**src/rtl/ball_motion_pkg.sv**
```systemverilog
// Shared definitions for the ball kinematics slice: table bounds, direction
// constants, motion state encoding and saturating helpers.
package dang9_pkg;

    localparam logic [9:0] DEF_X_MIN  = 10'd32;
    localparam logic [9:0] DEF_X_MAX  = 10'd607;
    localparam logic [9:0] DEF_Y_MIN  = 10'd32;
    localparam logic [9:0] DEF_Y_MAX  = 10'd447;
    localparam logic [9:0] DEF_INIT_X = 10'd160;
    localparam logic [9:0] DEF_INIT_Y = 10'd240;
    localparam logic [9:0] DEF_V_MAX  = 10'd15;
    localparam int unsigned DEF_FRICTION_DIV = 8;
    localparam int unsigned DEF_HOLD_FRAMES  = 4;
    localparam int unsigned BALL_D           = 24;

    localparam logic signed [9:0] DIR_POS = 10'sd1;
    localparam logic signed [9:0] DIR_NEG = -10'sd1;

    typedef enum logic [1:0] {
        IDLE,
        MOVING,
        HOLD
    } state_t;

    // |v| saturated to vmax; the 11-bit magnitude keeps -512 representable.
    function automatic logic [9:0] sat_abs(input logic signed [9:0] v,
                                           input logic [9:0] vmax);
        logic [10:0] mag;
        mag = v[9] ? (11'd0 - {1'b1, v}) : {1'b0, v};
        return (mag > {1'b0, vmax}) ? vmax : mag[9:0];
    endfunction

    function automatic logic [9:0] clamp_u(input logic [9:0] v,
                                           input logic [9:0] lo,
                                           input logic [9:0] hi);
        if (v < lo) return lo;
        if (v > hi) return hi;
        return v;
    endfunction

    function automatic logic signed [9:0] dir_of(input logic signed [9:0] d);
        return d[9] ? DIR_NEG : DIR_POS;
    endfunction

endpackage

```
**src/rtl/ball_motion_if.sv**
```systemverilog
// Command/status bundle between a ball_motion instance and its environment.
interface ball_motion_if;
    logic              frame_tick;
    logic              place_valid;
    logic [9:0]        place_x;
    logic [9:0]        place_y;
    logic              shot_valid;
    logic [9:0]        shot_vx;
    logic [9:0]        shot_vy;
    logic signed [9:0] shot_dx;
    logic signed [9:0] shot_dy;
    logic              coll_valid;
    logic signed [9:0] coll_vx;
    logic signed [9:0] coll_vy;
    logic signed [9:0] coll_dx;
    logic signed [9:0] coll_dy;
    logic [9:0]        x;
    logic [9:0]        y;
    logic [9:0]        vx;
    logic [9:0]        vy;
    logic signed [9:0] dx;
    logic signed [9:0] dy;
    logic              moving;
    logic              wall_hit;

    modport master (
        output frame_tick, place_valid, place_x, place_y,
               shot_valid, shot_vx, shot_vy, shot_dx, shot_dy,
               coll_valid, coll_vx, coll_vy, coll_dx, coll_dy,
        input  x, y, vx, vy, dx, dy, moving, wall_hit
    );

    modport slave (
        input  frame_tick, place_valid, place_x, place_y,
               shot_valid, shot_vx, shot_vy, shot_dx, shot_dy,
               coll_valid, coll_vx, coll_vy, coll_dx, coll_dy,
        output x, y, vx, vy, dx, dy, moving, wall_hit
    );
endinterface

```
**src/rtl/ball_motion_axis_step.sv**
```systemverilog
// One-axis position advance with cushion reflection (combinational).
module axis_step (
    input  logic [9:0]        i_pos,
    input  logic [9:0]        i_v,
    input  logic signed [9:0] i_d,
    input  logic [9:0]        i_min,
    input  logic [9:0]        i_max,
    output logic [9:0]        o_pos_next,
    output logic signed [9:0] o_d_next,
    output logic              o_hit
);
    logic signed [11:0] w_delta;
    logic signed [11:0] w_n;

    always_comb begin
        w_delta    = i_d[9] ? -$signed({2'b00, i_v}) : $signed({2'b00, i_v});
        w_n        = $signed({2'b00, i_pos}) + w_delta;
        o_pos_next = w_n[9:0];
        o_d_next   = i_d;
        o_hit      = 1'b0;
        if (w_n >= $signed({2'b00, i_max})) begin
            o_pos_next = i_max;
            o_d_next   = -10'sd1;
            o_hit      = 1'b1;
        end else if (w_n <= $signed({2'b00, i_min})) begin
            o_pos_next = i_min;
            o_d_next   = 10'sd1;
            o_hit      = 1'b1;
        end
    end
endmodule

```
**src/rtl/ball_motion.sv**
```systemverilog
// Per-ball kinematics register stage: frame stepping, cushion reflection,
// friction decay, collision/shot/respot loading.
module ball_motion
    import dang9_pkg::*;
#(
    parameter logic [9:0]  X_MIN        = DEF_X_MIN,
    parameter logic [9:0]  X_MAX        = DEF_X_MAX,
    parameter logic [9:0]  Y_MIN        = DEF_Y_MIN,
    parameter logic [9:0]  Y_MAX        = DEF_Y_MAX,
    parameter logic [9:0]  INIT_X       = DEF_INIT_X,
    parameter logic [9:0]  INIT_Y       = DEF_INIT_Y,
    parameter logic [9:0]  V_MAX        = DEF_V_MAX,
    parameter int unsigned FRICTION_DIV = DEF_FRICTION_DIV,
    parameter int unsigned HOLD_FRAMES  = DEF_HOLD_FRAMES
) (
    input  logic         clk,
    input  logic         rst,
    ball_motion_if.slave bus
);
    state_t            r_state, w_state_n;
    logic [9:0]        r_x, r_y, r_vx, r_vy;
    logic signed [9:0] r_dx, r_dy;
    logic [7:0]        r_fric_cnt, r_hold_cnt;
    logic              r_moving, r_wall_hit;

    logic [9:0]        w_x_n, w_y_n, w_vx_n, w_vy_n;
    logic signed [9:0] w_dx_n, w_dy_n;
    logic [7:0]        w_fric_n, w_hold_n;
    logic              w_wall_hit_n;

    logic [9:0]        w_x_step, w_y_step;
    logic signed [9:0] w_dx_step, w_dy_step;
    logic              w_hit_x, w_hit_y;

    axis_step u_step_x (
        .i_pos(r_x), .i_v(r_vx), .i_d(r_dx), .i_min(X_MIN), .i_max(X_MAX),
        .o_pos_next(w_x_step), .o_d_next(w_dx_step), .o_hit(w_hit_x)
    );

    axis_step u_step_y (
        .i_pos(r_y), .i_v(r_vy), .i_d(r_dy), .i_min(Y_MIN), .i_max(Y_MAX),
        .o_pos_next(w_y_step), .o_d_next(w_dy_step), .o_hit(w_hit_y)
    );

    always_comb begin
        w_state_n    = r_state;
        w_x_n        = r_x;
        w_y_n        = r_y;
        w_vx_n       = r_vx;
        w_vy_n       = r_vy;
        w_dx_n       = r_dx;
        w_dy_n       = r_dy;
        w_fric_n     = r_fric_cnt;
        w_hold_n     = r_hold_cnt;
        w_wall_hit_n = 1'b0;

        // An accepted collision pre-empts everything else, including the frame step.
        if (bus.coll_valid && r_state != HOLD) begin
            w_vx_n    = sat_abs(bus.coll_vx, V_MAX);
            w_vy_n    = sat_abs(bus.coll_vy, V_MAX);
            w_dx_n    = dir_of(bus.coll_dx);
            w_dy_n    = dir_of(bus.coll_dy);
            w_hold_n  = 8'(HOLD_FRAMES);
            w_fric_n  = '0;
            w_state_n = (w_vx_n == '0 && w_vy_n == '0) ? IDLE : HOLD;
        end else if (r_state == IDLE) begin
            if (bus.place_valid) begin
                w_x_n = clamp_u(bus.place_x, X_MIN, X_MAX);
                w_y_n = clamp_u(bus.place_y, Y_MIN, Y_MAX);
            end else if (bus.shot_valid) begin
                w_vx_n   = (bus.shot_vx > V_MAX) ? V_MAX : bus.shot_vx;
                w_vy_n   = (bus.shot_vy > V_MAX) ? V_MAX : bus.shot_vy;
                w_dx_n   = dir_of(bus.shot_dx);
                w_dy_n   = dir_of(bus.shot_dy);
                w_fric_n = '0;
                if (w_vx_n != '0 || w_vy_n != '0)
                    w_state_n = MOVING;
            end
        end else if (bus.frame_tick) begin
            w_x_n        = w_x_step;
            w_y_n        = w_y_step;
            w_dx_n       = w_dx_step;
            w_dy_n       = w_dy_step;
            w_wall_hit_n = w_hit_x | w_hit_y;

            if (r_fric_cnt == 8'(FRICTION_DIV - 1)) begin
                w_fric_n = '0;
                if (r_vx != '0) w_vx_n = r_vx - 10'd1;
                if (r_vy != '0) w_vy_n = r_vy - 10'd1;
            end else begin
                w_fric_n = r_fric_cnt + 8'd1;
            end

            if (r_state == HOLD) begin
                if (r_hold_cnt <= 8'd1) begin
                    w_hold_n  = '0;
                    w_state_n = MOVING;
                end else begin
                    w_hold_n = r_hold_cnt - 8'd1;
                end
            end

            if (w_vx_n == '0 && w_vy_n == '0) begin
                w_state_n = IDLE;
                w_fric_n  = '0;
            end
        end
    end

    always_ff @(posedge clk or posedge rst) begin
        if (rst) begin
            r_state    <= IDLE;
            r_x        <= INIT_X;
            r_y        <= INIT_Y;
            r_vx       <= '0;
            r_vy       <= '0;
            r_dx       <= DIR_POS;
            r_dy       <= DIR_POS;
            r_fric_cnt <= '0;
            r_hold_cnt <= '0;
            r_moving   <= 1'b0;
            r_wall_hit <= 1'b0;
        end else begin
            r_state    <= w_state_n;
            r_x        <= w_x_n;
            r_y        <= w_y_n;
            r_vx       <= w_vx_n;
            r_vy       <= w_vy_n;
            r_dx       <= w_dx_n;
            r_dy       <= w_dy_n;
            r_fric_cnt <= w_fric_n;
            r_hold_cnt <= w_hold_n;
            r_moving   <= (w_state_n != IDLE);
            r_wall_hit <= w_wall_hit_n;
        end
    end

    assign bus.x        = r_x;
    assign bus.y        = r_y;
    assign bus.vx       = r_vx;
    assign bus.vy       = r_vy;
    assign bus.dx       = r_dx;
    assign bus.dy       = r_dy;
    assign bus.moving   = r_moving;
    assign bus.wall_hit = r_wall_hit;
endmodule

```
**src/flat_wrapper.sv**
```systemverilog
// flat-port wrapper written by rule: the top's interface ports become plain ports
module ball_motion_flat import dang9_pkg::*;
#(
    parameter logic [9:0]  X_MIN        = DEF_X_MIN,
    parameter logic [9:0]  X_MAX        = DEF_X_MAX,
    parameter logic [9:0]  Y_MIN        = DEF_Y_MIN,
    parameter logic [9:0]  Y_MAX        = DEF_Y_MAX,
    parameter logic [9:0]  INIT_X       = DEF_INIT_X,
    parameter logic [9:0]  INIT_Y       = DEF_INIT_Y,
    parameter logic [9:0]  V_MAX        = DEF_V_MAX,
    parameter int unsigned FRICTION_DIV = DEF_FRICTION_DIV,
    parameter int unsigned HOLD_FRAMES  = DEF_HOLD_FRAMES
)
  (clk, rst, bus_frame_tick, bus_place_valid, bus_place_x, bus_place_y, bus_shot_valid, bus_shot_vx, bus_shot_vy, bus_shot_dx, bus_shot_dy, bus_coll_valid, bus_coll_vx, bus_coll_vy, bus_coll_dx, bus_coll_dy, bus_x, bus_y, bus_vx, bus_vy, bus_dx, bus_dy, bus_moving, bus_wall_hit);
  ball_motion_if bus_i ();
  input  logic clk;
  input  logic rst;
  input wire logic [$bits(bus_i.frame_tick)-1:0] bus_frame_tick;
  input wire logic [$bits(bus_i.place_valid)-1:0] bus_place_valid;
  input wire logic [$bits(bus_i.place_x)-1:0] bus_place_x;
  input wire logic [$bits(bus_i.place_y)-1:0] bus_place_y;
  input wire logic [$bits(bus_i.shot_valid)-1:0] bus_shot_valid;
  input wire logic [$bits(bus_i.shot_vx)-1:0] bus_shot_vx;
  input wire logic [$bits(bus_i.shot_vy)-1:0] bus_shot_vy;
  input wire logic [$bits(bus_i.shot_dx)-1:0] bus_shot_dx;
  input wire logic [$bits(bus_i.shot_dy)-1:0] bus_shot_dy;
  input wire logic [$bits(bus_i.coll_valid)-1:0] bus_coll_valid;
  input wire logic [$bits(bus_i.coll_vx)-1:0] bus_coll_vx;
  input wire logic [$bits(bus_i.coll_vy)-1:0] bus_coll_vy;
  input wire logic [$bits(bus_i.coll_dx)-1:0] bus_coll_dx;
  input wire logic [$bits(bus_i.coll_dy)-1:0] bus_coll_dy;
  output wire logic [$bits(bus_i.x)-1:0] bus_x;
  output wire logic [$bits(bus_i.y)-1:0] bus_y;
  output wire logic [$bits(bus_i.vx)-1:0] bus_vx;
  output wire logic [$bits(bus_i.vy)-1:0] bus_vy;
  output wire logic [$bits(bus_i.dx)-1:0] bus_dx;
  output wire logic [$bits(bus_i.dy)-1:0] bus_dy;
  output wire logic [$bits(bus_i.moving)-1:0] bus_moving;
  output wire logic [$bits(bus_i.wall_hit)-1:0] bus_wall_hit;
  assign bus_i.frame_tick = bus_frame_tick;
  assign bus_i.place_valid = bus_place_valid;
  assign bus_i.place_x = bus_place_x;
  assign bus_i.place_y = bus_place_y;
  assign bus_i.shot_valid = bus_shot_valid;
  assign bus_i.shot_vx = bus_shot_vx;
  assign bus_i.shot_vy = bus_shot_vy;
  assign bus_i.shot_dx = bus_shot_dx;
  assign bus_i.shot_dy = bus_shot_dy;
  assign bus_i.coll_valid = bus_coll_valid;
  assign bus_i.coll_vx = bus_coll_vx;
  assign bus_i.coll_vy = bus_coll_vy;
  assign bus_i.coll_dx = bus_coll_dx;
  assign bus_i.coll_dy = bus_coll_dy;
  assign bus_x = bus_i.x;
  assign bus_y = bus_i.y;
  assign bus_vx = bus_i.vx;
  assign bus_vy = bus_i.vy;
  assign bus_dx = bus_i.dx;
  assign bus_dy = bus_i.dy;
  assign bus_moving = bus_i.moving;
  assign bus_wall_hit = bus_i.wall_hit;
  ball_motion #(.X_MIN(X_MIN), .X_MAX(X_MAX), .Y_MIN(Y_MIN), .Y_MAX(Y_MAX), .INIT_X(INIT_X), .INIT_Y(INIT_Y), .V_MAX(V_MAX), .FRICTION_DIV(FRICTION_DIV), .HOLD_FRAMES(HOLD_FRAMES)) u_core (.clk(clk), .rst(rst), .bus(bus_i));
endmodule
```
**config.mk**
```make
export PLATFORM = asap7
export DESIGN_NAME = ball_motion_flat
export DESIGN_NICKNAME = d
export VERILOG_FILES = /design/src/rtl/ball_motion_pkg.sv /design/src/rtl/ball_motion_if.sv /design/src/rtl/ball_motion_axis_step.sv /design/src/rtl/ball_motion.sv /design/src/flat_wrapper.sv
export SDC_FILE = /design/constraint.sdc
export NUM_CORES = 1
export LEC_CHECK = 0
export ABC_CLOCK_PERIOD_IN_PS = 570
export BUFFER_PORTS_ARGS = -buffer_cell BUFx2_ASAP7_75t_R
export CAP_MARGIN = 0
export CORE_MARGIN = 1
export CORE_UTILIZATION = 30
export CORNER = BC
export CTS_BUF_LIST = BUFx4_ASAP7_75t_R BUFx8_ASAP7_75t_R BUFx16f_ASAP7_75t_R
export DETAILED_ROUTE_END_ITERATION = 10
export MAX_ROUTING_LAYER = M5
export PLACE_DENSITY = 0.62
export SYNTH_ARGS = -nofsm -noshare
export SYNTH_HDL_FRONTEND = slang
export SYNTH_SLANG_ARGS = --single-unit
```
**constraint.sdc**
```tcl
# times in ps, capacitances in fF
create_clock -name clk -period 570 [get_ports clk]
set_clock_uncertainty 5 [all_clocks]
set_input_delay 0 -clock clk [delete_from_list [all_inputs] [get_ports clk]]
set_output_delay 0 -clock clk [all_outputs]
set_load 2 [all_outputs]
```
==> metrics.csv, run 1 <==
stage,metric,value,unit
worst_setup_path,worst setup path end,u_core.bus.x[7],
run,maxcap violations,0,
die,die height,21.3,um
worst_setup_path,"slowest stage cell, crit path",DFFASRHQNx1,
timing,setup violators final,0,
timing,Final Cycle Share,83.4,%
synthesis,Post-Syn Instances,918,
detailed_routing,total wire length,3020,um
worst_setup_path,worst-path maximum fanout,20,
power_and_ir_drop,worst vdd ir,5.49,mV
placed_design,# port buffers,128,
clock_tree,CTS buffer count,9,
worst_setup_path,FF-to-FF setup slack,95,ps
power_and_ir_drop,Psw,1.24,mW
timing,Worst Max-Slew Pin Slew,147,ps
final_layout,Layout Utilization,35.2,%
clock_tree,Resized Gates After CTS,0,
worst_setup_path,Crit path buffers/inverters,2,
synthesis,Post-Syn Area,111,um^2
clock_tree,clock sinks,61,
placed_design,post-place setup slack,115,ps
power_and_ir_drop,switching part of the total,47.0,%
detailed_routing,vias per cell,7.67,
outcome,status,"complete, no violations",
synthesis,Synth Area per Inst,0.121,um^2
synthesis,sequential share of the synthesized area,20.8,%
final_layout,Final Instance Area,130,um^2
timing,endpoints failing hold,0,
worst_setup_path,Worst path depth,12,
detailed_routing,# DRC,0,
timing,Slew HR,54.0,%
worst_setup_path,cells on worst reg2reg path,12,
die,Ports,168,
worst_setup_path,critical path capture point type,flop,
final_layout,diode count,0,
placed_design,routability cong.,0.630,
final_layout,"most common cell after layout, fill and taps aside",BUFx2,
detailed_routing,post-route ant nets,0,
power_and_ir_drop,power density over cell area,20300,mW/mm^2
synthesis,"area leader, netlist",DFFASRHQNx1,
global_routing,largest net degree at the start of global routing,39,
synthesis,Syn. warnings,1,
die,Die ar.,452,um^2
worst_setup_path,ordered list of cells on the worst path,INVx1 > OA211x2 > OA211x2 > OR5x1 > AO211x2 > AND5x1 > AO21x1 > OA21x2 > OR3x1 > AO32x1 > BUFx2 > OA21x2,
power_and_ir_drop,Flop pwr share,14.0,%
final_layout,fraction of layout cells with a size suffix above 1,43.8,%
power_and_ir_drop,Leak,75.9,nW
clock_tree,CTS root buf,BUFx4,
worst_setup_path,RR Endpoint,u_core.bus.x[7],
synthesis,"FF+latch count, synth",61,
clock_tree,CTS tree,done,
detailed_routing,vias,9743,
global_routing,first-pass GRT wire length,4730,um
detailed_routing,DR pass1 iterations,4,
detailed_routing,wire per inst,2.37,um
timing,Tmin final,475,ps
die,Rows,71,
synthesis,ys async rst share,100,%
final_layout,Area Growth Syn to Fin,16.7,%
timing,Fin Setup TNS,0,ps
global_routing,total track usage,10.4,%
timing,Slew Limit Fails,0,
timing,Hold Slack,2.95,ps
clock_tree,Clock Latency Late Sink,49,ps
worst_setup_path,"Arr. time, crit path",514,ps
final_layout,Final #Nets,1232,
die,Core Area,369,um^2
worst_setup_path,CP max stage delay,87,ps
power_and_ir_drop,Clk pwr share,4.6,%
die,Starting Density,30.2,%
synthesis,synth top area cells,"DFFASRHQNx1 (21%), XNOR2x2 (8.1%), AO21x1 (5.9%), BUFx2 (4.9%), OA21x2 (4.7%)",
die,Die X,21.3,um
timing,unrepaired setup endpoints after global routing,no,
worst_setup_path,Setup CP Type,flop to flop,
final_layout,"commonest non-fill, non-tap cells in the layout","BUFx2 (212), AO21x1 (75), INVx1 (64), TIEHIx1 (63), DFFASRHQNx1 (61)",
worst_setup_path,reg-to-reg startpoint,u_core.bus.dx[8],
placed_design,DP Wirelength,2300,um
timing,fin worst setup slack,94.6,ps
synthesis,top cell type's share of synthesized area,20.8,%
worst_setup_path,startpoint types,flop,
clock_tree,CTS max path bufs,2,
hold_path,HP Class,input port to flop,
global_routing,total gr overflow,0,
worst_setup_path,Worst Path Required,609,ps
power_and_ir_drop,combinational share of power,81.4,%
detailed_routing,DRT iter0 DRCs,229,
synthesis,Unique masters post-synth,43,
worst_setup_path,Worst path top cell family by delay,compound AO/OA/AOI/OAI gates,
timing,maximum operating frequency,2100,MHz
synthesis,Main synth FF type,DFFASRHQNx1,
worst_setup_path,CP Launch Point,u_core.bus.dx[8],
clock_tree,clk slew on worst S/H paths,18,ps
placed_design,Area after DPL,121,um^2
global_routing,number of global-route vias before repair,8745,
clock_tree,CTS H-tree depth,3,
power_and_ir_drop,internal power,1.40,mW
## metal layers
layer | wire (um) | global-route usage [%] | up-vias
M4 | 307 | 2.30 | 65
M7 | 0 | - | -
M3 | 1430 | 15.4 | 585
M6 | 0 | - | 0
M2 | 1240 | 20.3 | 5428
M5 | 40 | 0.962 | 0
M1 | - | - | 3665
## cells by family after synthesis
logic type,count (synthesis),share of synthesized area (%)
AND/OR/NAND/NOR,350,30.4
adder cells (fa/ha/maj),5,0.721
AO/OA/AOI/OAI,276,29.0
other,2,0.0787
buffers and inverters,150,8.31
XOR/XNOR,74,10.7
flip-flops,61,20.8
## cell usage after synthesis (18+ instances only)
| master | number |
|---|---|
| AO21x1 | 75 |
| XNOR2x2 | 56 |
| OR2x2 | 35 |
| BUFx2 | 75 |
| OA211x2 | 33 |
| XOR2x2 | 18 |
| AOI21x1 | 20 |
| AND2x2 | 41 |
| NAND2x1 | 46 |
| DFFASRHQNx1 | 61 |
| OR4x1 | 28 |
| OA21x2 | 51 |
| AND4x1 | 27 |
| OR3x1 | 55 |
| NOR2x1 | 31 |
| AND3x1 | 48 |
| OAI21x1 | 27 |
| INVx1 | 65 |
## registers in the layout, indices dropped and copies added, names as in the netlist
register,cells
u_core.bus.y,9
u_core.bus.vy,10
u_core.bus.dy,1
u_core.r_fric_cnt,8
u_core.r_hold_cnt,8
u_core.bus.dx,1
u_core.bus.moving,1
u_core.bus.vx,10
u_core.bus.x,10
u_core.r_state,2
u_core.bus.wall_hit,1
## worst register-to-register path: stages, from the launching register on
cell,delay (ps)
DFFASRHQNx1,87
INVx1,74
OA211x2,64
OA211x2,32
OR5x1,34
AO211x2,17
AND5x1,21
AO21x1,22
OA21x2,21
OR3x1,37
AO32x1,28
BUFx2,14
OA21x2,16
## metrics by stage
stage	std cells	power, mW
after floorplan	980	2.24
after global placement	1171	2.44
after detailed placement	1171	2.44
after CTS	1271	2.63
after global routing	1271	2.73
final	1271	2.64
## what timing repair did
action | CTS | global route
endpoints found under the hold margin | 60 | 0
hold buffers | 84 | 0
setup buffers | 0 | 0
## how the worst min path moves through the flow
stage | from | end | slack, ps | cells past startpoint
floorplan | bus_place_x[8] | u_core.bus.x[8] | -0.1 | 2
global placement | rst | u_core.bus.x[9] | 16 | 2
detailed placement | rst | u_core.bus.x[9] | 16 | 2
CTS | bus_place_y[7] | u_core.bus.y[7] | 0.5 | 4
global route | bus_place_x[4] | u_core.bus.x[4] | 1 | 4
finish | bus_place_y[7] | u_core.bus.y[7] | 3 | 4
## final cells by class
cell class              count  area [um^2]
fillers                  1822          239
multi-input cells         705         78.7
flip-flops and latches     61         23.1
repair buffers            216         15.8
well taps                 142         4.14
inverters                  67         2.97
tie cells                  64         2.80
clock inverters             7         1.28
clock buffers               9        0.919
## power by group through the flow
stage / logic (mW) / registers, mW / clock network (mW)
after detailed placement: 2.07 / 0.372 / 0
after floorplan: 1.96 / 0.281 / 0
after CTS: 2.14 / 0.368 / 0.123
final: 2.15 / 0.369 / 0.121
after global placement: 2.06 / 0.372 / 0
after global routing: 2.23 / 0.376 / 0.127
Note: power is estimated with default switching activity, not from simulation.
==> run 2, diff against run 1 <==
--- a/config.mk
+++ b/config.mk
@@ -5,7 +5,8 @@
 export SDC_FILE = /design/constraint.sdc
 export NUM_CORES = 1
 export LEC_CHECK = 0
-export ABC_CLOCK_PERIOD_IN_PS = 570
+export ABC_AREA = 1
+export ABC_CLOCK_PERIOD_IN_PS = 380
 export BUFFER_PORTS_ARGS = -buffer_cell BUFx2_ASAP7_75t_R
 export CAP_MARGIN = 0
 export CORE_MARGIN = 1
@@ -14,7 +15,7 @@
 export CTS_BUF_LIST = BUFx4_ASAP7_75t_R BUFx8_ASAP7_75t_R BUFx16f_ASAP7_75t_R
 export DETAILED_ROUTE_END_ITERATION = 10
 export MAX_ROUTING_LAYER = M5
-export PLACE_DENSITY = 0.62
+export PLACE_DENSITY = 0.64
 export SYNTH_ARGS = -nofsm -noshare
 export SYNTH_HDL_FRONTEND = slang
 export SYNTH_SLANG_ARGS = --single-unit
==> constraint.sdc (replaced) <==
# times in ps, capacitances in fF
create_clock -name clk -period 380 [get_ports clk]
set_clock_uncertainty 5 [all_clocks]
set_input_delay 0 -clock clk [delete_from_list [all_inputs] [get_ports clk]]
set_output_delay 0 -clock clk [all_outputs]
set_load 2 [all_outputs]
==> metrics.csv, run 2 <==
stage,metric,value,unit,change
outcome,status,"complete, no violations",,
synthesis,most common cell in the netlist,INVx1,,
detailed_routing,# DRC,0,,unchanged
worst_setup_path,Crit path buffers/inverters,4,,+2
placed_design,# port buffers,128,,unchanged
worst_setup_path,CP max stage delay,50,ps,-37 ps
worst_setup_path,ordered list of cells on the worst path,NAND2x2 > NOR2x2 > NAND2x2 > NOR2x2 > NAND2x2 > NOR2x2 > OAI21x1 > BUFx3 > NAND3x1 > AOI21x1 > INVx1 > OAI21x1 > NOR2x1 > OAI21x1 > OAI21x1 > BUFx3 > NOR3x1 > OAI21x1 > NAND2x2 > BUFx2,,
synthesis,Main synth FF type,DFFASRHQNx1,,
die,Rows,69,,-2.8%
detailed_routing,DRT iter0 DRCs,133,,-42%
timing,Worst Max-Slew Pin Slew,145,ps,-2.27 ps
worst_setup_path,Setup CP Type,flop to flop,,
worst_setup_path,Worst path most repeated cell,OAI21x1,,
synthesis,Post-Syn Instances,922,,+0.44%
global_routing,number of global-route vias before repair,8424,,-3.7%
global_routing,first-pass GRT wire length,4050,um,-14%
die,die height,20.7,um,-2.4%
timing,setup violators final,0,,unchanged
hold_path,HP Class,input port to asynchronous set/reset pin,,
detailed_routing,vias,8800,,-9.7%
final_layout,Area Growth Syn to Fin,25.1,%,
synthesis,Syn. warnings,1,,unchanged
clock_tree,clk slew on worst S/H paths,17,ps,about the same
run,maxcap violations,0,,unchanged
synthesis,Post-Syn Area,105,um^2,-5.3%
clock_tree,CTS root buf,BUFx4,,
placed_design,Area after DPL,121,um^2,-0.77%
final_layout,fraction of layout cells with a size suffix above 1,36.8,%,-7.0 points
timing,endpoints failing hold,0,,unchanged
clock_tree,CTS tree,done,,
die,Die X,20.7,um,-2.4%
synthesis,Synth top cells by count,"INVx1 (147), NOR2x1 (114), AOI21x1 (84), NAND2x1 (76), OAI21x1 (70)",,
clock_tree,CTS max path bufs,2,,unchanged
global_routing,total track usage,9.46,%,-0.96 points
detailed_routing,M2 WL,1030,um,-17%
worst_setup_path,"slowest stage cell, crit path",DFFASRHQNx1,,
placed_design,post-place setup slack,12.0,ps,-103 ps
clock_tree,Clock Latency Late Sink,47,ps,about the same
timing,Final Cycle Share,96.8,%,+13 points
final_layout,Final Instance Area,132,um^2,+1.5%
clock_tree,CTS H-tree depth,3,,unchanged
timing,Slew HR,54.7,%,+0.71 points
final_layout,diode count,0,,unchanged
final_layout,Final #Nets,1334,,+8.3%
synthesis,"FF+latch count, synth",61,,unchanged
timing,Slew Limit Fails,0,,unchanged
synthesis,"area leader, netlist",DFFASRHQNx1,,
synthesis,Synth Area per Inst,0.114,um^2,-5.7%
final_layout,"commonest non-fill, non-tap cells in the layout","BUFx2 (224), INVx1 (145), NOR2x1 (109), AOI21x1 (84), NAND2x1 (74)",,
die,Die ar.,430,um^2,-4.8%
final_layout,"most common cell after layout, fill and taps aside",BUFx2,,
global_routing,largest net degree at the start of global routing,37,,-5.1%
die,Starting Density,30.2,%,+0.071 points
detailed_routing,vias per cell,6.43,,-16%
worst_setup_path,critical path capture point type,flop,,
clock_tree,clock sinks,61,,unchanged
placed_design,routability cong.,0.637,,+1.1%
detailed_routing,routed wl M3,1300,um,-9.4%
die,Ports,168,,unchanged
worst_setup_path,reg-to-reg startpoint,u_core.bus.vx[1],,
detailed_routing,DR pass1 iterations,4,,unchanged
worst_setup_path,startpoint types,flop,,
global_routing,total gr overflow,0,,unchanged
timing,Tmin final,368,ps,-107 ps
placed_design,# placed instances,1234,,+5.4%
synthesis,ys async rst share,100,%,unchanged
clock_tree,CTS buffer count,9,,unchanged
synthesis,synth top area cells,"DFFASRHQNx1 (22%), NOR2x1 (9.5%), AOI21x1 (9.3%), OAI21x1 (7.8%), XOR2x2 (6.6%)",,
final_layout,fin cells,1369,,+7.7%
detailed_routing,post-route ant nets,0,,unchanged
worst_setup_path,Worst Path Required,409,ps,-200 ps
detailed_routing,M4 WL,188,um,-39%
timing,unrepaired setup endpoints after global routing,yes,,
worst_setup_path,CP Launch Point,u_core.bus.vx[1],,
worst_setup_path,Worst path top cell family by delay,simple AND/OR/NAND/NOR gates,,
synthesis,sequential share of the synthesized area,22.0,%,+1.2 points
detailed_routing,wire per inst,1.89,um,-20%
timing,fin worst setup slack,12.0,ps,-82.6 ps
worst_setup_path,worst-path maximum fanout,5,,-75%
worst_setup_path,"Arr. time, crit path",397,ps,-117 ps
synthesis,top cell type's share of synthesized area,22.0,%,+1.2 points
detailed_routing,total wire length,2590,um,-14%
die,Core Area,348,um^2,-5.5%
synthesis,Unique masters post-synth,39,,-9.3%
placed_design,DP Wirelength,2100,um,-8.7%
timing,maximum operating frequency,2720,MHz,+29%
run 2: cell types whose count changed in the layout (fill, tap and decap cells not counted), moves of 22 or more:
cell / delta
XOR2x2: +25
OAI21x1: +43
NAND2x1: +28
OR3x1: -52
NOR2x1: +78
INVx1: +81
OA211x2: -31
AO21x1: -22
AOI21x1: +64
BUFx3: +49
AND4x1: -22
XNOR2x2: -52
OR2x2: -32
run 2: layout make-up:
class,instances,area [um^2]
tap,138,4.02
sequential,61,23.1
tie,64,2.80
clock buffer,11,1.12
inverter,151,6.69
timing repair buffer,282,21.7
multi-input combinational,657,72.0
clock inverter,5,0.321
fill,1766,216
run 2: tightest hold or removal path: stages:
cell and delay (ps):
BUFx2 10, BUFx2 12, BUFx2 13, INVx2 40
run 2: path summary, 6_finish.rpt:
check | slack, ps | to | depth (start not counted)
max | 12 | u_core.bus.dx[8] | 20
min | 0.9 | u_core.bus.x[2] | 4
max reg2reg | 12 | u_core.bus.dx[8] | 20
min reg2reg | 33 | u_core.r_hold_cnt[7] | 1
max in group asynchronous | 297 | u_core.bus.y[1] | 5
min in group clk | 2 | u_core.bus.vx[0] | 5
run 2: per-stage QoR:
step | hold WS [ps] | TNS [ps] | util [%]
detailed placement | 25.0 | 0 | 34.6
global route | 0.404 | -3.34 | 37.8
floorplan | 9.50 | 0 | -
CTS | 0.00167 | 0 | 37.0
global placement | 24.6 | 0 | 34.6
finish | 0.932 | 0 | 37.8
run 2: metal layers:
layer	global-route usage (%)	part of all wire (%)	vias up
M1	-	-	3530
M2	16.9	40	4763
M3	15.3	50	427
M4	1.27	7.3	80
M5	1.61	2.6	0
M6	-	0	0
M7	-	0	-
run 2: logic make-up (layout without fill, tap and decap cells):
group | after synthesis | in the layout | synth area share (%)
buffers and inverters | 202 | 449 | 10.1
adder cells (fa/ha/maj) | 5 | 5 | 0.762
AND/OR/NAND/NOR | 335 | 335 | 31.1
other | 2 | 64 | 0.0831
flip-flops | 61 | 61 | 22.0
XOR/XNOR | 47 | 47 | 7.16
AO/OA/AOI/OAI | 270 | 270 | 28.8
run 2: repair_timing:
action / CTS / global route
setup buffers: 0 / 23
resized for setup: 0 / 13
endpoints found under the hold margin: 78 / 0
hold buffers: 96 / 0
setup endpoints to repair: 0 / 15
Power of run 2 is left out: the tool's default activity adds up to more than one toggle a clock period on the data nets, which glitch-free logic cannot reach.
==> run 3, diff against run 2 <==
--- a/config.mk
+++ b/config.mk
@@ -15,7 +15,9 @@
 export CTS_BUF_LIST = BUFx4_ASAP7_75t_R BUFx8_ASAP7_75t_R BUFx16f_ASAP7_75t_R
 export DETAILED_ROUTE_END_ITERATION = 10
 export MAX_ROUTING_LAYER = M5
-export PLACE_DENSITY = 0.64
+export PLACE_DENSITY = 0.63
 export SYNTH_ARGS = -nofsm -noshare
 export SYNTH_HDL_FRONTEND = slang
+export SYNTH_HIERARCHICAL = 1
+export SYNTH_MINIMUM_KEEP_SIZE = 0
 export SYNTH_SLANG_ARGS = --single-unit
==> metrics.csv, run 3 <==
stage,metric,value,unit,change
die,Starting Density,30.4,%,+0.17 points
run,maxcap violations,0,,unchanged
placed_design,Area after DPL,200,um^2,+66%
placed_design,routability cong.,0.626,,-1.7%
worst_setup_path,critical path capture point type,flop,,
timing,endpoints failing hold,0,,unchanged
placed_design,# port buffers,131,,+2.3%
die,Rows,84,,+22%
clock_tree,CTS tree,done,,
timing,Final Cycle Share,108,%,+11 points
timing,Worst Max-Slew Pin Slew,203,ps,+57.8 ps
global_routing,total track usage,10.7,%,+1.2 points
worst_setup_path,Setup CP Type,flop to flop,,
final_layout,fraction of layout cells with a size suffix above 1,39.8,%,+3.0 points
die,die height,24.9,um,+20%
outcome,failing checks,negative setup slack,,
timing,Slew Limit Fails,0,,unchanged
synthesis,"FF+latch count, synth",80,,+31%
synthesis,ys async rst share,100,%,unchanged
die,Die X,24.9,um,+20%
detailed_routing,post-route ant nets,0,,unchanged
detailed_routing,vias,13800,,+56%
detailed_routing,DRT iter0 DRCs,216,,+62%
synthesis,synth top area cells,"DFFASRHQNx1 (19%), AOI21x1 (12%), NAND2x1 (8.8%), OAI21x1 (7.2%), INVx1 (6.2%)",,
final_layout,Final Instance Area,216,um^2,+64%
global_routing,total gr overflow,0,,unchanged
worst_setup_path,cells on worst reg2reg path,25,,+25%
detailed_routing,vias per cell,6.30,,-2.0%
worst_setup_path,worst-path maximum fanout,7,,+2
synthesis,Post-Syn Instances,1353,,+47%
synthesis,Main synth FF type,DFFASRHQNx1,,
synthesis,sequential share of the synthesized area,19.3,%,-2.7 points
clock_tree,CTS H-tree depth,3,,unchanged
synthesis,most common cell in the netlist,INVx1,,
global_routing,first-pass GRT wire length,6560,um,+62%
timing,maximum operating frequency,2450,MHz,-10%
die,Ports,168,,unchanged
die,Die ar.,621,um^2,+44%
hold_path,HP Class,input port to asynchronous set/reset pin,,
synthesis,Unique masters post-synth,49,,+26%
worst_setup_path,"Arr. time, crit path",432,ps,+35 ps
global_routing,largest net degree at the start of global routing,47,,+27%
worst_setup_path,RR Endpoint,u_core/bus.dx[6],,
synthesis,Synth Area per Inst,0.116,um^2,+2.0%
global_routing,number of global-route vias before repair,13000,,+54%
synthesis,Syn. warnings,35,,+34
final_layout,"most common cell after layout, fill and taps aside",BUFx3,,
timing,fin worst setup slack,-28.8,ps,-40.7 ps
detailed_routing,total wire length,4160,um,+61%
synthesis,"area leader, netlist",DFFASRHQNx1,,
final_layout,"commonest non-fill, non-tap cells in the layout","BUFx3 (285), INVx1 (201), BUFx2 (198), AOI21x1 (167), NAND2x1 (136)",,
detailed_routing,DR pass1 iterations,4,,unchanged
clock_tree,CTS root buf,BUFx8,,
clock_tree,clock sinks,80,,+31%
final_layout,Fill cells,2579,,+46%
timing,Slew HR,36.6,%,-18 points
final_layout,Final #Nets,2119,,+59%
die,Core Area,518,um^2,+49%
final_layout,diode count,0,,unchanged
worst_setup_path,FF-to-FF setup slack,-29,ps,-41 ps
clock_tree,clk slew on worst S/H paths,15,ps,about the same
detailed_routing,wire per inst,1.90,um,+0.64%
worst_setup_path,startpoint types,flop,,
clock_tree,Clock Latency Late Sink,44,ps,-3 ps
worst_setup_path,Worst Path Required,404,ps,-5 ps
final_layout,Area Growth Syn to Fin,37.2,%,
timing,unrepaired setup endpoints after global routing,yes,,
placed_design,DP Wirelength,3460,um,+65%
synthesis,Post-Syn Area,158,um^2,+50%
synthesis,top cell type's share of synthesized area,19.3,%,-2.7 points
clock_tree,CTS buffer count,9,,unchanged
detailed_routing,# DRC,0,,unchanged
synthesis,Synth top cells by count,"INVx1 (223), AOI21x1 (167), NAND2x1 (159), NOR2x1 (107), OAI21x1 (97)",,
worst_setup_path,reg-to-reg startpoint,u_core/bus.vx[3],,
clock_tree,CTS max path bufs,2,,unchanged
timing,Tmin final,409,ps,+40.7 ps
timing,setup violators final,41,,+41
outcome,status,"complete, but fails checks",,
-- run 3: changes by cell type in the layout (fill, tap and decap cells not counted), sizes merged, moves of 19 or more --
cell	change
TIEHI	+61
NAND3	+29
AOI21	+83
NAND2	+97
DFFASRHQN	+19
BUF	+241
TIELO	+53
OAI21	+27
INV	+90
AO21	+25
-- run 3: routing by layer --
metal  vias up  global-route usage (%)  wire [um]
M1        5575                       -          -
M2        7441                    18.6       1600
M3         660                    18.1       2170
M4          84                    1.72        322
M5           0                   0.986         66
M6           0                       -          0
M7           -                       -          0
-- run 3: worst max path at each step --
stage                           startpoint               end  slack, ps  depth (start not counted)
after CTS                 u_core/bus.vx[0]   u_core/bus.x[5]        -27                         27
final                     u_core/bus.vx[3]  u_core/bus.dx[6]        -29                         25
after floorplan           u_core/bus.vy[0]   u_core/bus.y[5]        -47                         22
after global placement    u_core/bus.dx[9]   u_core/bus.x[5]        -28                         21
after global routing      u_core/bus.vy[1]  u_core/bus.dy[0]        -46                         26
after detailed placement  u_core/bus.dx[9]   u_core/bus.x[6]        -31                         24
-- run 3: what timing repair did --
| action | 4_1_cts | 5_1_grt |
|---|---|---|
| hold buffers | 67 | 0 |
| pin swaps | 78 | 73 |
| hold endpoints to repair | 45 | 0 |
| gates resized for setup | 40 | 11 |
| setup buffers | 44 | 16 |
| gates cloned | 2 | 0 |
| setup endpoints to repair | 41 | 41 |
-- run 3: cells by family (layout without fill, tap and decap cells) --
kind of cell,count (synthesis),count (layout),synth area share [%]
AND/OR/NAND/NOR,470,470,32.0
AO/OA/AOI/OAI,440,440,32.0
buffers and inverters,295,782,10.1
flip-flops,80,80,19.3
XOR/XNOR,52,52,5.33
adder cells (fa/ha/maj),14,14,1.26
other,2,178,0.0555
-- run 3: final cells by class --
type / count / area, um^2 / share of cell area, %
clock buffers: 9 / 1.57 / 0.729
clock inverters: 7 / 1.17 / 0.540
repair buffers: 525 / 45.6 / 21.1
multi-input cells: 976 / 113 / 52.5
well taps: 168 / 4.90 / 2.27
flip-flops and latches: 80 / 30.3 / 14.0
tie cells: 178 / 7.79 / 3.60
inverters: 241 / 11.2 / 5.20
-- run 3: critical path: stages, from the launching register on --
cell and delay, ps:
DFFASRHQNx1 46, INVx2 13, BUFx3 20, NOR2x1 12, AOI21x1 13, BUFx3 15
OAI21x1 10, AOI21x1 16, INVx2 10, NAND2x2 16, NOR2x2 18, INVx2 8
OAI21x1 16, NOR2x2 14, NOR2x2 10, NOR2x1 10, NAND2x1 8, NAND2x1 11
AOI21x1 8, NAND2x1 12, NAND2x1 12, INVx2 12, BUFx6f 18, BUFx6f 17
AO21x1 13, AO221x1 18
-- run 3: stage by stage --
step           setup TNS (ps)  util (%)  setup WS (ps)  cells  hold slack (ps)
2_1_floorplan           -1540         -          -47.4   1529           -0.422
3_3_place_gp             -906      38.6          -27.8   2041             22.0
3_5_place_dp            -1042      38.6          -31.1   2041             23.1
4_1_cts                  -950      41.3          -26.8   2169            0.264
5_1_grt                 -1608      41.7          -46.4   2184            0.660
6_report                -1004      41.7          -28.8   2184             1.33
Power of run 3 is left out for the same reason.
